===== src/rtl/dffp_share_arbiter.sv =====
// Round-robin arbiter that is the sole writer of a shared WIDTH-bit register bank.
// Optional requester lock (DFFP_SHARE_ARB_LOCK_EN) lets a granted requester keep the bank.

module dffp_share_arb_slot #(
  parameter int WIDTH = 8
) (
  input  logic             req_bit,
  input  logic             gnt_bit,
  input  logic             sel,
  input  logic [WIDTH-1:0] din,
  output logic             eff,
  output logic [WIDTH-1:0] dout
);
  // The requester being acked this cycle sits out one round.
  assign eff  = req_bit & ~gnt_bit;
  assign dout = sel ? din : '0;
endmodule

module dffp_share_arbiter #(
  parameter int NREQ  = 4,
  parameter int WIDTH = 8,
  parameter int IDW   = 2
) (
  input  logic                  clk,
  input  logic                  reset,
  input  logic [NREQ-1:0]       req,
`ifdef DFFP_SHARE_ARB_LOCK_EN
  input  logic [NREQ-1:0]       lock,
`endif
  input  logic [NREQ*WIDTH-1:0] din,
  output logic [NREQ-1:0]       gnt,
  output logic [WIDTH-1:0]      q,
  output logic [IDW-1:0]        last_id,
  output logic                  busy,
  output logic [7:0]            wr_count
);
  localparam int PW = (NREQ > 1) ? $clog2(NREQ) : 1;

  typedef enum logic [1:0] {
    IDLE  = 2'd0,
    GRANT = 2'd1
`ifdef DFFP_SHARE_ARB_LOCK_EN
    , LOCKED = 2'd2
`endif
  } state_t;

  state_t                  state_q, state_d;
  logic [PW-1:0]           ptr;
  logic [NREQ-1:0]         eff, sel;
  logic [NREQ*WIDTH-1:0]   dout_flat;
  logic [WIDTH-1:0]        wdata;
  logic                    win_vld, hold, take;
  logic [PW-1:0]           win_idx, take_idx, ptr_next;

  dffp_share_arb_slot #(.WIDTH(WIDTH)) u_slot [NREQ-1:0] (
    .req_bit (req),
    .gnt_bit (gnt),
    .sel     (sel),
    .din     (din),
    .eff     (eff),
    .dout    (dout_flat)
  );

  // Rotating first-set search starting at ptr.
  always_comb begin
    int t;
    t       = 0;
    win_vld = 1'b0;
    win_idx = '0;
    for (int k = 0; k < NREQ; k++) begin
      t = int'(ptr) + k;
      if (t >= NREQ) t = t - NREQ;
      if (!win_vld && eff[t]) begin
        win_vld = 1'b1;
        win_idx = PW'(t);
      end
    end
  end

`ifdef DFFP_SHARE_ARB_LOCK_EN
  // gnt is one-hot of last_id whenever nonzero, so this tests the acked requester only.
  assign hold = |(gnt & req & lock);
`else
  assign hold = 1'b0;
`endif

  assign take     = hold | win_vld;
  assign take_idx = hold ? last_id[PW-1:0] : win_idx;
  assign ptr_next = (take_idx == PW'(NREQ - 1)) ? '0 : take_idx + PW'(1);

  always_comb begin
    sel = '0;
    if (take) sel[take_idx] = 1'b1;
  end

  always_comb begin
    wdata = '0;
    for (int i = 0; i < NREQ; i++) wdata = wdata | dout_flat[i*WIDTH +: WIDTH];
  end

  always_ff @(posedge clk) begin
    if (reset) state_q <= IDLE;
    else       state_q <= state_d;
  end

  always_comb begin
    state_d = state_q;
    case (state_q)
      IDLE:    if (take) state_d = GRANT;
      default: state_d = take ? GRANT : IDLE;
    endcase
`ifdef DFFP_SHARE_ARB_LOCK_EN
    if (hold) state_d = LOCKED;
`endif
  end

  assign busy = (state_q != IDLE);

  always_ff @(posedge clk) begin
    if (reset) begin
      gnt      <= '0;
      q        <= '0;
      last_id  <= '0;
      wr_count <= '0;
      ptr      <= '0;
    end else begin
      gnt <= sel;
      if (take) begin
        q        <= wdata;
        last_id  <= IDW'(take_idx);
        wr_count <= wr_count + 8'd1;
        if (!hold) ptr <= ptr_next;
      end
    end
  end
endmodule

===== config.mk =====
export PLATFORM = asap7
export DESIGN_NAME = dffp_share_arbiter
export DESIGN_NICKNAME = d
export VERILOG_FILES = /design/src/rtl/dffp_share_arbiter.sv
export SDC_FILE = /design/constraint.sdc
export NUM_CORES = 1
export LEC_CHECK = 0
export BUFFER_PORTS_ARGS = -buffer_cell BUFx4_ASAP7_75t_R
export CAP_MARGIN = 5
export CORE_ASPECT_RATIO = 0.7
export CORE_MARGIN = 1.5
export CORE_UTILIZATION = 35
export CORNER = TC
export CTS_CLUSTER_SIZE = 30
export DETAILED_ROUTE_END_ITERATION = 8
export PLACE_DENSITY_LB_ADDON = 0.25
export SLEW_MARGIN = 20
export SYNTH_ARGS = -nofsm -noshare
export SYNTH_HDL_FRONTEND = slang
export SYNTH_SLANG_ARGS = --single-unit

===== constraint.sdc =====
# times in ps, capacitances in fF
create_clock -name clk -period 280 [get_ports clk]
set_input_delay 56 -clock clk [delete_from_list [all_inputs] [get_ports clk]]
set_output_delay 56 -clock clk [all_outputs]
set_load 5 [all_outputs]

# After elaboration in Yosys (flattened, before gate mapping)
# Cells that the tools add are included.
[word_totals]
ff_bits = 26
in_bits = 38
out_inout_bits = 23
elab_cells = 82
[classes]
addsub = 9
magnitude_cmp = 10
n_eq_ne = 2
mux = 35
n_bitwise = 11
reduce_logical = 9
[op_table]
columns = ["operator", "count"]
rows = [
  ["$lt 32x4->1 const B", 4],
  ["$mux 32", 4],
  ["$mux 8", 4],
  ["$or 8x8->8", 3],
  ["$mux 1", 14],
  ["$mux 2", 7],
  ["$sub 3x3->4 const B", 3],
  ["$ge 3x3->1 const B", 3],
  ["$add 8x1->8 const B", 1],
  ["$bmux 1 s2", 4],
  ["$add 2x2->3 const B", 2],
  ["$and 1x1->1", 4],
  ["$logic_and 1x1->1", 4],
  ["$mux 4", 1],
  ["$not 1->1", 4],
  ["$sub 2x3->4 const B", 1],
  ["$add 2x1->3 const B", 1],
  ["$ge 2x3->1 const B", 1],
  ["$logic_not 1->1", 3],
  ["$lt 2x3->1 const B", 1],
  ["$add 2x1->2 const B", 1],
  ["$demux 1 s2", 1],
  ["$eq 2x2->1 const B", 1],
  ["$ge 2x1->1 const B", 1],
  ["3 further kinds", 3],
]

# Logic depth before layout (Yosys ltp)
# Gate-level depths: netlist (run 1).
[depth]
word_depth = 24
ltp_mapped = 7
depth_no_buf = 5

# Hierarchy
# From an unflattened synthesis (run 1), not the netlist that was laid out.
[unflattened]
hier_cells = 179
hier_area_um2 = 20.776
[modules_own_cells]
columns = ["mod", "instances", "cells_per_inst", "area_per_inst_um2", "seq_area_each_um2"]
rows = [
  ["dffp_share_arbiter", 1, 139, 17.452, 7.290],
  ["dffp_share_arb_slot", 4, 10, 0.831, 0.000],
]

# Worst setup path after synthesis (run 1)
# No wires, ideal clock.
[synth_path]
path_kind = "register to register"
from = "reg ptr[1]"
to = "reg q[1]"
setup_time_ps = 19.7
arrival_time_ps = 248.2
required_time_ps = 260.3
setup_slack_ps = 12.0
path_stages_with_launch = 8
path_buffers = 2
period_less_slack_ps = 268.0
cell_sequence = "DFFHQNx1 INVx1 AND4x1 BUFx3 OR3x2 BUFx6f AND3x1 OA31x2"
[synth_via]
elab_chain_cells = 24
elab_cells_between_ends = 54
cone_classes = "add/sub (7); order compare (6); mux (31); bitwise (3); reduce/logical (7)"
[synth_lines]
columns = ["element", "line_no", "rtl"]
rows = [
  ["start: declaration", "48", "logic [PW-1:0] ptr;"],
  ["start signal: assignment", "132", "if (!hold) ptr <= ptr_next;"],
  ["parallel branches: the longest is 24 deep, another holds $sub 3x3->4", "--", ""],
  ["end signal: assignment", "129", "q <= wdata;"],
  ["end: declaration", "32", "output logic [WIDTH-1:0] q,"],
]
# Parallel ways; which one is timed is not known. The select of a mux whose other input is x is not followed.
# A chain may end at the register's enable or synchronous reset.

# Worst setup path in the final report (run 1)
[layout_path]
from = "reg ptr[1]"
to = "reg q[2]"
# Same word-level chain as after synthesis.

==> results of run 1 <==
[placed cells by master (no fill, tap or decap), drive strengths merged, types with 3 or more instances in the layout]
| cell | netlist | routed |
|---|---|---|
| AND3 | 19 | 19 |
| AND2 | 6 | 6 |
| AND5 | 9 | 9 |
| BUF | 14 | 78 |
| OA21 | 19 | 19 |
| NAND2 | 7 | 7 |
| XNOR2 | 3 | 3 |
| OR3 | 9 | 10 |
| DFFHQN | 25 | 25 |
| AND4 | 4 | 4 |
| OR2 | 3 | 3 |
| AO32 | 8 | 8 |
| OA31 | 16 | 16 |
| INV | 30 | 30 |
[routing by layer]
metal / wire, um / up-vias
M1: - / 803
M2: 272 / 995
M3: 225 / 136
M4: 69 / 29
M5: 30 / 0
M6: 0 / 0
M7: 0 / -
[cell type report]
| type | instances | share of cell area |
|---|---|---|
| well taps | 50 | 0.04541 |
| flip-flops and latches | 25 | 0.2271 |
| clock buffers | 4 | 0.009083 |
| inverters | 30 | 0.04178 |
| multi-input cells | 118 | 0.4441 |
| repair buffers | 74 | 0.2325 |
[critical path: cells and delay by family (launching register included)]
| family | cells | cell delay [ps] |
|---|---|---|
| AO/OA/AOI/OAI | 2 | 72 |
| flip-flops | 1 | 76 |
| AND/OR/NAND/NOR | 3 | 112 |
[final timing paths]
kind | start | slack (ps) | end
setup / recovery | ptr[1]$_SDFFE_PP0P_ | 7 | q[2]$_SDFFE_PP0P_
hold / removal | reset | 21 | state_q[0]$_SDFFE_PP0P_
setup reg to reg | ptr[1]$_SDFFE_PP0P_ | 7 | q[2]$_SDFFE_PP0P_
hold reg to reg | wr_count[5]$_SDFFE_PP0P_ | 68 | wr_count[5]$_SDFFE_PP0P_
[metrics by stage]
stage	total power [mW]	util	area (sq um)
after floorplan	0.4278	-	24.00
after global placement	0.5048	0.4752	31.70
after detailed placement	0.5059	0.4752	31.70
after CTS	0.5493	0.4796	31.99
after global routing	0.5697	0.4813	32.11
final	0.5509	0.4813	32.11
[power groups by stage]
stage / clock, mW / sequential (mW) / combinational, mW
after floorplan: 0 / 0.171 / 0.257
after CTS: 0.0475 / 0.168 / 0.334
final: 0.0469 / 0.168 / 0.336
after detailed placement: 0 / 0.173 / 0.333
after global routing: 0.0497 / 0.169 / 0.351
after global placement: 0 / 0.173 / 0.332
[kinds of logic after synthesis]
kind of cell,after synthesis
AOI/OAI and AO/OA,53
xor gates and xnor gates,3
buffers and inverters,44
DFF,25
and+or+nand+nor,61
[repair_timing]
action / 4_1_cts / 5_1_grt
endpoints found under the setup margin: 0 / 8
hold buffers: 0 / 0
resized for setup: 0 / 2
[registers in the layout, indices dropped and copies added, names as in the netlist]
name,flops
ptr,2
last_id,2
wr_count,8
q,8
gnt,4
state_q,1
[synth_stat cells]
master	instances
OR4x1	2
AND3x1	19
OA211x2	2
OA31x2	16
INVx2	2
BUFx3	4
NAND2x1	6
XNOR2x2	2
XNOR2x1	1
BUFx2	8
NOR3x1	1
OR2x2	3
NAND2x2	1
AND4x1	4
OR3x2	4
NOR2x1	1
OR3x1	5
AOI22x1	2
AO31x2	1
OA21x2	19
AND2x2	6
OAI21x1	2
AO21x1	2
AND5x1	9
DFFHQNx1	25
AO211x2	1
INVx1	28
AO32x1	8
BUFx6f	2
==> run_results.csv, run 1 <==
group,metric,value,unit
run_status,status,"complete, no violations",
die,std_cell_rows,25,
timing,period_needed,273.5,ps
layout,register_area,7.290,sq um
yosys,synth_cell_type_count,29,
yosys,synth-compound-area-share,0.3238,
layout,nets,290,
yosys,synth_area,24.00,sq um
die,ioPinCount,61,
timing,rsz0062_at_grt,"no",
critical_path,end_kind,"flop",
critical_path,crit_chain,"AND4x1, AO31x2, OR3x2, AND3x1, OA31x2",
clock_tree,clockBufferDepth,2,
clock_tree,cts_setup_buffers,0,
power_and_ir_drop,p_clk_frac,0.085,
place,gp_congestion,0.5049,
layout,drive_gt1_frac,0.5458,
route,detail_route.drc_violations,0,
die,die_h,9.928,um
grt,grt_usage,0.05654,
clock_tree,clkTransAtPathRegs,42,ps
run,maxCapViolations,0,
critical_path,criticalPathCategory,"reg2reg",
layout,diodes,0,
place,dp.cells,296,
yosys,ys_ff_latch,25,
power_and_ir_drop,power_density,17160,nW/um^2
grt,grt_pass1_vias,1806,
clock_tree,cts_buffers,3,
worst_hold_path,hold-path-cell-count,2,
timing,slew_viol_final,0,
clock_tree,clock-sinks,25,
yosys,synth_top_area_cell,"DFFHQNx1",
grt,grt_max_degree,22,
critical_path,arrival,314,ps
critical_path,required,321,ps
timing,holdWs,21.33,ps
route,wl,598,um
yosys,syn_avg_cell_area,0.1290,sq um
yosys,synthAdderAreaFrac,0,
place,io_buffers,60,
place,dp_hpwl,486.5,um
critical_path,r2r_cells,5,
power_and_ir_drop,ir_drop,5.721,mV
timing,setup_viol,0,
route,antenna_left,0,
critical_path,critPathMaxFanout,11,
die,coreArea,66.70,sq um
clock_tree,htreeDepth,1,
route,dr.first_iter.drc_count,49,
power_and_ir_drop,p_leak,29.05,nW
grt,use_m4,0.02591,
timing,hold_viol_final,0,
die,die_w,12.90,um
timing,worstMarginPinSlew,76.96,ps
layout,fill_cells,360,
timing,fin_skew,4.170,ps
die,dieArea,128.0,sq um
layout,finalNonFillerCells,301,
yosys,ys_seq_area_frac,0.3038,
yosys,synthTopCellsByArea,"DFFHQNx1 30%, OA31x2 15%, OA21x2 8.1%",
route,post_drt_wl_per_cell,1.987,um
grt,m3_usage,0.08730,
route,first_pass_iters,3,
place,post-place-ws,0.1642,ps
critical_path,startpoint_type,"flop",
timing,finalCritPeriodShare,0.9766,
power_and_ir_drop,intPower,0.3294,mW
layout,area_growth,33.78,%
power_and_ir_drop,pwr-share-seq,0.305,
timing,max_freq,3.657,GHz
grt,overflow,0,
clock_tree,clkLatencyLatePin,50,ps
route,vias,1963,
timing,setup-tns-final,0,ps
power_and_ir_drop,netSwitchingFraction,0.4020,
grt,grt.busiest_layer,"M2",
critical_path,cp_slowest_cell,"DFFHQNx1",
clock_tree,cts-root-buf,"BUFx2",
grt,grt_pass1_wl,914,um
grt,use_m2,0.1446,
worst_hold_path,hold_path_class,"in2reg",
yosys,netlist_instances,186,
timing,fin_ws,6.541,ps
timing,slew_headroom,0.7595,
die,initial_utilization,0.3598,
yosys,synthSimpleGateAreaFrac,0.2448,
power_and_ir_drop,comb_power_share,0.610,
clock_tree,cts_tree,"built",
critical_path,cpPeakStageDelay,76,ps
yosys,synth_warnings,1,
layout,multi_input_area,14.26,sq um
yosys,synthXorXnorAreaFrac,0.02066,
yosys,syn_nets,224,
power_and_ir_drop,power.net_switching,0.2215,mW
yosys,synth_top_cell_area_share,0.3038,
route,vias_per_cell,6.522,
yosys,synth_comb_area_leader,"compound AO/OA/AOI/OAI gates",
Power figures use the tool's default switching activity.
==> run 2: changes to the inputs <==
==> constraint.sdc (replaced) <==
# times in ps, capacitances in fF
create_clock -name clk -period 280 [get_ports clk]
set_input_delay 14 -clock clk [delete_from_list [all_inputs] [get_ports clk]]
set_output_delay 14 -clock clk [all_outputs]
set_load 5 [all_outputs]
==> run 2 against run 1 <==
Count of clock-buffer cells in the layout unchanged. Via count increased by 3.2%. Combinational power increased by 3%. Core utilization increased by 1.1 points. Fmax about the same. Sequential share of layout area decreased by 0.50 points. Clock power increased by 74%. Critical path depth increased by 1. Wire length decreased by 0.84%. Die area unchanged. Non-clock buffer count increased by 6.
==> run_results.csv, run 2 (same netlist as run 1, synthesis figures left out) <==
group,metric,value,unit
timing,slew_viol_final,0,
grt,grt_usage,0.05512,
clock_tree,clkLatencyLatePin,53,ps
die,dieArea,128.0,sq um
clock_tree,clockBufferDepth,2,
timing,fin_skew,5.223,ps
layout,reg_top3,"q (8), wr_count (8), gnt (4)",
place,dp.cells,292,
place,post-place-ws,4.164,ps
power_and_ir_drop,p_leak,29.51,nW
power_and_ir_drop,power,0.5944,mW
critical_path,crit_top_cell,"OA31x2",
route,vias_per_cell,6.575,
power_and_ir_drop,power_density,18100,nW/um^2
layout,area_growth,36.81,%
grt,grt_pass1_vias,1810,
route,vias,2025,
timing,setup-tns-final,0,ps
layout,fill_cells,358,
critical_path,criticalPathCategory,"reg2reg",
critical_path,required,323,ps
die,initial_utilization,0.3598,
layout,finalNonFillerCells,308,
critical_path,critPathMaxFanout,8,
timing,slew_headroom,0.5511,
die,die_w,12.90,um
clock_tree,cts_tree,"built",
layout,mostFrequentLayoutCell,"BUFx4",
die,coreArea,66.70,sq um
run_status,status,"complete, no violations",
place,io_buffers,60,
die,ioPinCount,61,
critical_path,crit_chain,"NAND2x2, AND4x1, BUFx4f, OA31x2, OA21x2, OA31x2",
route,post_drt_wl_per_cell,1.925,um
clock_tree,cts-root-buf,"BUFx2",
critical_path,startpoint_type,"flop",
grt,grt_max_degree,22,
die,std_cell_rows,25,
critical_path,cpPeakStageDelay,77,ps
route,detail_route.drc_violations,0,
clock_tree,clock-sinks,25,
power_and_ir_drop,ir_drop,5.549,mV
layout,nets,297,
place,dp_hpwl,456.1,um
clock_tree,clkTransAtPathRegs,47,ps
clock_tree,cts_buffers,3,
critical_path,end_kind,"flop",
layout,diodes,0,
timing,period_needed,273.6,ps
timing,max_freq,3.654,GHz
place,gp_congestion,0.4967,
route,first_pass_iters,3,
critical_path,arrival,317,ps
clock_tree,htreeDepth,1,
worst_hold_path,hold_path_class,"in2reg",
timing,hold_viol_final,0,
timing,setup_viol,0,
route,wl,593,um
route,antenna_left,0,
timing,fin_ws,6.360,ps
layout,drive_gt1_frac,0.5504,
route,dr.first_iter.drc_count,35,
layout,final_cell_mix,"60 x BUFx4, 28 x INVx1, 25 x DFFHQNx1",
timing,worstMarginPinSlew,143.6,ps
grt,overflow,0,
timing,finalCritPeriodShare,0.9773,
run,maxCapViolations,0,
grt,grt_pass1_wl,907,um
die,die_h,9.928,um
critical_path,cp_slowest_cell,"DFFHQNx1",
timing,rsz0062_at_grt,"no",
## run 2: cell count changes in the layout (fill, tap and decap cells not counted)
cell / before / now
BUFx3: 12 / 9
BUFx4f: 0 / 1
AND4x2: 1 / 0
BUFx6f: 2 / 0
AND4x1: 3 / 4
BUFx24: 0 / 1
BUFx2: 4 / 13
OR3x1: 5 / 6
## run 2: routing by layer
layer	vias up	track usage	wire [um]
M1	819	-	-
M2	1046	0.1419	279
M3	131	0.08201	209
M4	29	0.02996	72
M5	0	0.01902	32
M6	0	0	0
M7	-	0	0
## run 2: area by class of cell
| type | count | area, sq um | area share |
|---|---|---|---|
| multi-input combinational | 119 | 14.33 | 0.4365 |
| timing repair buffer | 80 | 7.757 | 0.2362 |
| sequential | 25 | 7.290 | 0.2220 |
| tap | 50 | 1.458 | 0.04440 |
| inverter | 30 | 1.341 | 0.04085 |
| clock buffer | 4 | 0.6561 | 0.01998 |
## run 2: repair_timing
| action | in CTS | in global routing |
|---|---|---|
| hold endpoints to repair | 12 | 0 |
| setup buffers | 0 | 0 |
| endpoints found under the setup margin | 0 | 8 |
| hold buffers | 10 | 0 |
| resized for setup | 0 | 2 |
## run 2: report_power, final
part	leakage, nW	internal, mW	switching [mW]
clock	0.921	0.0465	0.0352
combinational	23.0	0.171	0.175
sequential	5.62	0.150	0.0169
total	29.5	0.367	0.227
## run 2: critical path: cells and delay by family, from the launching register on
family | cells | cell delay, ps
AOI/OAI and AO/OA | 3 | 80
and+or+nand+nor | 2 | 74
DFF | 1 | 77
buffers and inverters | 1 | 31
## run 2: path summary, 6_finish.rpt
check                           slack, ps                       end                startpoint  cells past startpoint
worst max-delay path                    6         q[2]$_SDFFE_PP0P_         gnt[3]$_SDFF_PP0_                      6
worst min-delay path                  0.7         gnt[3]$_SDFF_PP0_                     reset                      4
worst max register to register          6         q[2]$_SDFFE_PP0P_         gnt[3]$_SDFF_PP0_                      6
worst min register to register         67  wr_count[6]$_SDFFE_PP0P_  wr_count[6]$_SDFFE_PP0P_                      2
## run 2: through the flow
step | util | area [sq um] | hold WS [ps]
after global routing | 0.4922 | 32.83 | 0.1370
after detailed placement | 0.4682 | 31.23 | 40.59
after global placement | 0.4682 | 31.23 | 40.71
final | 0.4922 | 32.83 | 0.7306
after floorplan | - | 24.00 | 13.43
after CTS | 0.4890 | 32.62 | 0.2356
==> run 3: changes to the inputs <==
--- a/config.mk
+++ b/config.mk
@@ -6,4 +6,5 @@
 export NUM_CORES = 1
 export LEC_CHECK = 0
+export ABC_AREA = 1
 export BUFFER_PORTS_ARGS = -buffer_cell BUFx4_ASAP7_75t_R
 export CAP_MARGIN = 5
==> constraint.sdc (replaced) <==
# times in ps, capacitances in fF
create_clock -name clk -period 280 [get_ports clk]
set_input_delay 42 -clock clk [delete_from_list [all_inputs] [get_ports clk]]
set_output_delay 42 -clock clk [all_outputs]
set_load 5 [all_outputs]
==> run 3 against run 2 <==
The flow now finishes with violations (negative setup slack). Synthesized cell count rose by 34%. Register-to-register slack got worse by 54 ps. Clock skew fell by 2.6 ps. Setup slack got worse by 54 ps. Via count rose by 16%. Wire length rose by 9.4%. Sequential power rose by 8%. Combinational power rose to 2.8 times the previous value.
==> run_results.csv, run 3 <==
group,metric,value,unit
critical_path,crit_path_start,"ptr[0]$_SDFFE_PP0P_",
timing,max_freq,3.053,GHz
route,vias,2351,
place,post-place-ws,-51.96,ps
clock_tree,clockBufferDepth,2,
timing,hold_viol_final,0,
route,post_drt_wl_per_cell,1.602,um
grt,grt.busiest_layer,"M2",
timing,worstMarginPinSlew,75.87,ps
critical_path,arrival,371,ps
yosys,synth_cell_type_count,24,
critical_path,critPathMaxFanout,7,
route,vias_per_cell,5.805,
clock_tree,clkTransAtPathRegs,28,ps
run_status,status,"complete, but fails checks",
yosys,synth_flop_cell,"DFFHQNx1",
power_and_ir_drop,power.net_switching,0.5973,mW
timing,rsz0062_at_grt,"yes",
timing,slew_viol_final,0,
power_and_ir_drop,p_clk_frac,0.073,
clock_tree,clkLatencyLatePin,55,ps
critical_path,crit_chain,"BUFx6f, XOR2x2, OAI21x1, BUFx6f, NAND2x2, NAND3x1, NAND2x2, BUFx6f, NAND3x1, NAND2x1, NOR2x1, AOI21x1",
die,ioPinCount,61,
yosys,ys_seq_area_frac,0.2464,
timing,finalCritPeriodShare,1.170,
layout,reg_top3,"q (8), wr_count (8), gnt (4)",
critical_path,crit_family,"simple AND/OR/NAND/NOR gates",
grt,grt_max_degree,16,
power_and_ir_drop,pwr-share-seq,0.148,
timing,setup-tns-final,-786.8,ps
yosys,synthTopCellsByArea,"DFFHQNx1 25%, NAND3x1 11%, AOI21x1 9.1%",
critical_path,worstSetupEndpoint,"q[4]$_SDFFE_PP0P_",
grt,use_m2,0.1358,
layout,mostFrequentLayoutCell,"BUFx4",
clock_tree,cts_tree,"built",
timing,period_needed,327.5,ps
layout,diodes,0,
clock_tree,htreeDepth,1,
clock_tree,cts_buffers,3,
grt,grt_pass1_vias,2219,
die,die_w,13.99,um
die,std_cell_rows,28,
yosys,netlist_instances,250,
yosys,synth_top_area_cell,"DFFHQNx1",
die,die_h,10.69,um
layout,final_cell_mix,"63 x BUFx4, 39 x INVx1, 30 x BUFx3",
critical_path,timing.rr.end,"q[4]$_SDFFE_PP0P_",
clock_tree,cts-root-buf,"BUFx4",
yosys,async_flop_share,0,
yosys,synth.most_common_cell,"INVx1",
critical_path,required,324,ps
yosys,yosys-top-cells-count,"41 x INVx1, 30 x NAND2x1, 26 x NOR2x1, 25 x DFFHQNx1, 23 x AOI21x1",
timing,fin_skew,2.662,ps
layout,final_util,0.5065,
die,coreArea,82.87,sq um
layout,area_growth,41.89,%
run,maxCapViolations,0,
timing,fin_ws,-47.55,ps
route,dr.first_iter.drc_count,27,
place,dpl-instance-area,39.44,sq um
layout,fin_area,41.98,sq um
place,gp_congestion,0.5455,
yosys,synth_area,29.58,sq um
critical_path,rrSetupSlack,-48,ps
critical_path,criticalPathCategory,"reg2reg",
grt,m3_usage,0.09352,
run_status,violations,"negative setup slack",
grt,grt_usage,0.05515,
yosys,syn_avg_cell_area,0.1183,sq um
place,io_buffers,60,
route,first_pass_iters,3,
route,detail_route.drc_violations,0,
worst_hold_path,hold_path_class,"in2reg",
route,antenna_left,0,
critical_path,startpoint_type,"flop",
power_and_ir_drop,netSwitchingFraction,0.4876,
timing,holdWs,14.30,ps
yosys,synth_top_cell_area_share,0.2464,
timing,setup_viol,24,
critical_path,crit_top_cell,"BUFx6f",
critical_path,r2r_cells,12,
layout,nets,388,
critical_path,r2r-start,"ptr[0]$_SDFFE_PP0P_",
yosys,ys_ff_latch,25,
critical_path,cpPeakStageDelay,56,ps
yosys,synth_warnings,1,
layout,drive_gt1_frac,0.4212,
yosys,syn_nets,288,
place,dp_hpwl,540.1,um
critical_path,cp.depth,12,
die,initial_utilization,0.3570,
critical_path,path_buf_inv,3,
power_and_ir_drop,ir_drop,9.882,mV
timing,slew_headroom,0.7629,
power_and_ir_drop,p_leak,40.26,nW
route,wl,649,um
grt,grt_pass1_wl,1062,um
power_and_ir_drop,intPower,0.6277,mW
grt,use_m4,0.03092,
power_and_ir_drop,power_density,29180,nW/um^2
grt,overflow,0,
critical_path,cp_slowest_cell,"DFFHQNx1",
clock_tree,clock-sinks,25,
power_and_ir_drop,comb_power_share,0.779,
critical_path,end_kind,"flop",
die,dieArea,149.6,sq um
==> run 3: stage by stage <==
stage | std cells | total power, mW
6_report | 405 | 1.225
5_1_grt | 405 | 1.272
4_1_cts | 403 | 1.216
3_5_place_dp | 390 | 1.055
3_3_place_gp | 390 | 1.053
2_1_floorplan | 250 | 0.9014
==> run 3: power groups by stage <==
stage / logic (mW) / clock network (mW) / registers (mW)
finish: 0.954 / 0.0898 / 0.181
global route: 0.996 / 0.0934 / 0.182
CTS: 0.944 / 0.0906 / 0.181
detailed placement: 0.869 / 0 / 0.186
global placement: 0.866 / 0 / 0.187
floorplan: 0.716 / 0 / 0.185
==> run 3: final cells by class <==
cell class | count | area, sq um
clock buffers | 4 | 0.7436
fillers | 451 | 40.90
inverters | 44 | 2.070
multi-input cells | 167 | 18.76
flip-flops and latches | 25 | 7.290
well taps | 56 | 1.633
repair buffers | 108 | 11.37
repair inverters | 1 | 0.1021
==> run 3: per-layer routing <==
layer  routed length (um)  vias to the layer above  share of wire
M1                      -                      982              -
M2                    296                     1225           0.46
M3                    264                      119           0.41
M4                     72                       25           0.11
M5                     17                        0          0.026
M6                      0                        0              0
M7                      0                        -              0
==> run 3: what timing repair did <==
action                                 4_1_cts  5_1_grt
resized for setup                           21        1
cloned                                       3        0
endpoints found under the hold margin        0        0
pin swaps                                   16        5
setup buffers                                6        2
setup endpoints to repair                   23       24
hold buffers                                 0        0
==> run 3: how the worst min path moves through the flow <==
| stage | from | slack (ps) | endpoint | depth (start not counted) |
|---|---|---|---|---|
| floorplan | reset | 51 | wr_count[2]$_SDFFE_PP0P_ | 2 |
| global placement | wr_count[0]$_SDFFE_PP0P_ | 62 | wr_count[0]$_SDFFE_PP0P_ | 1 |
| detailed placement | wr_count[0]$_SDFFE_PP0P_ | 62 | wr_count[0]$_SDFFE_PP0P_ | 1 |
| CTS | din[4] | 14 | q[4]$_SDFFE_PP0P_ | 3 |
| global route | din[5] | 13 | q[5]$_SDFFE_PP0P_ | 3 |
| finish | reset | 14 | ptr[0]$_SDFFE_PP0P_ | 2 |
==> run 3: kinds of logic (layout without fill, tap and decap cells) <==
family | after synthesis | in the layout | synth area share
compound gates | 60 | 60 | 0.2213
simple gates | 103 | 104 | 0.3795
flops | 25 | 25 | 0.2464
xor+xnor | 3 | 3 | 0.01626
buf+inv | 59 | 157 | 0.1365
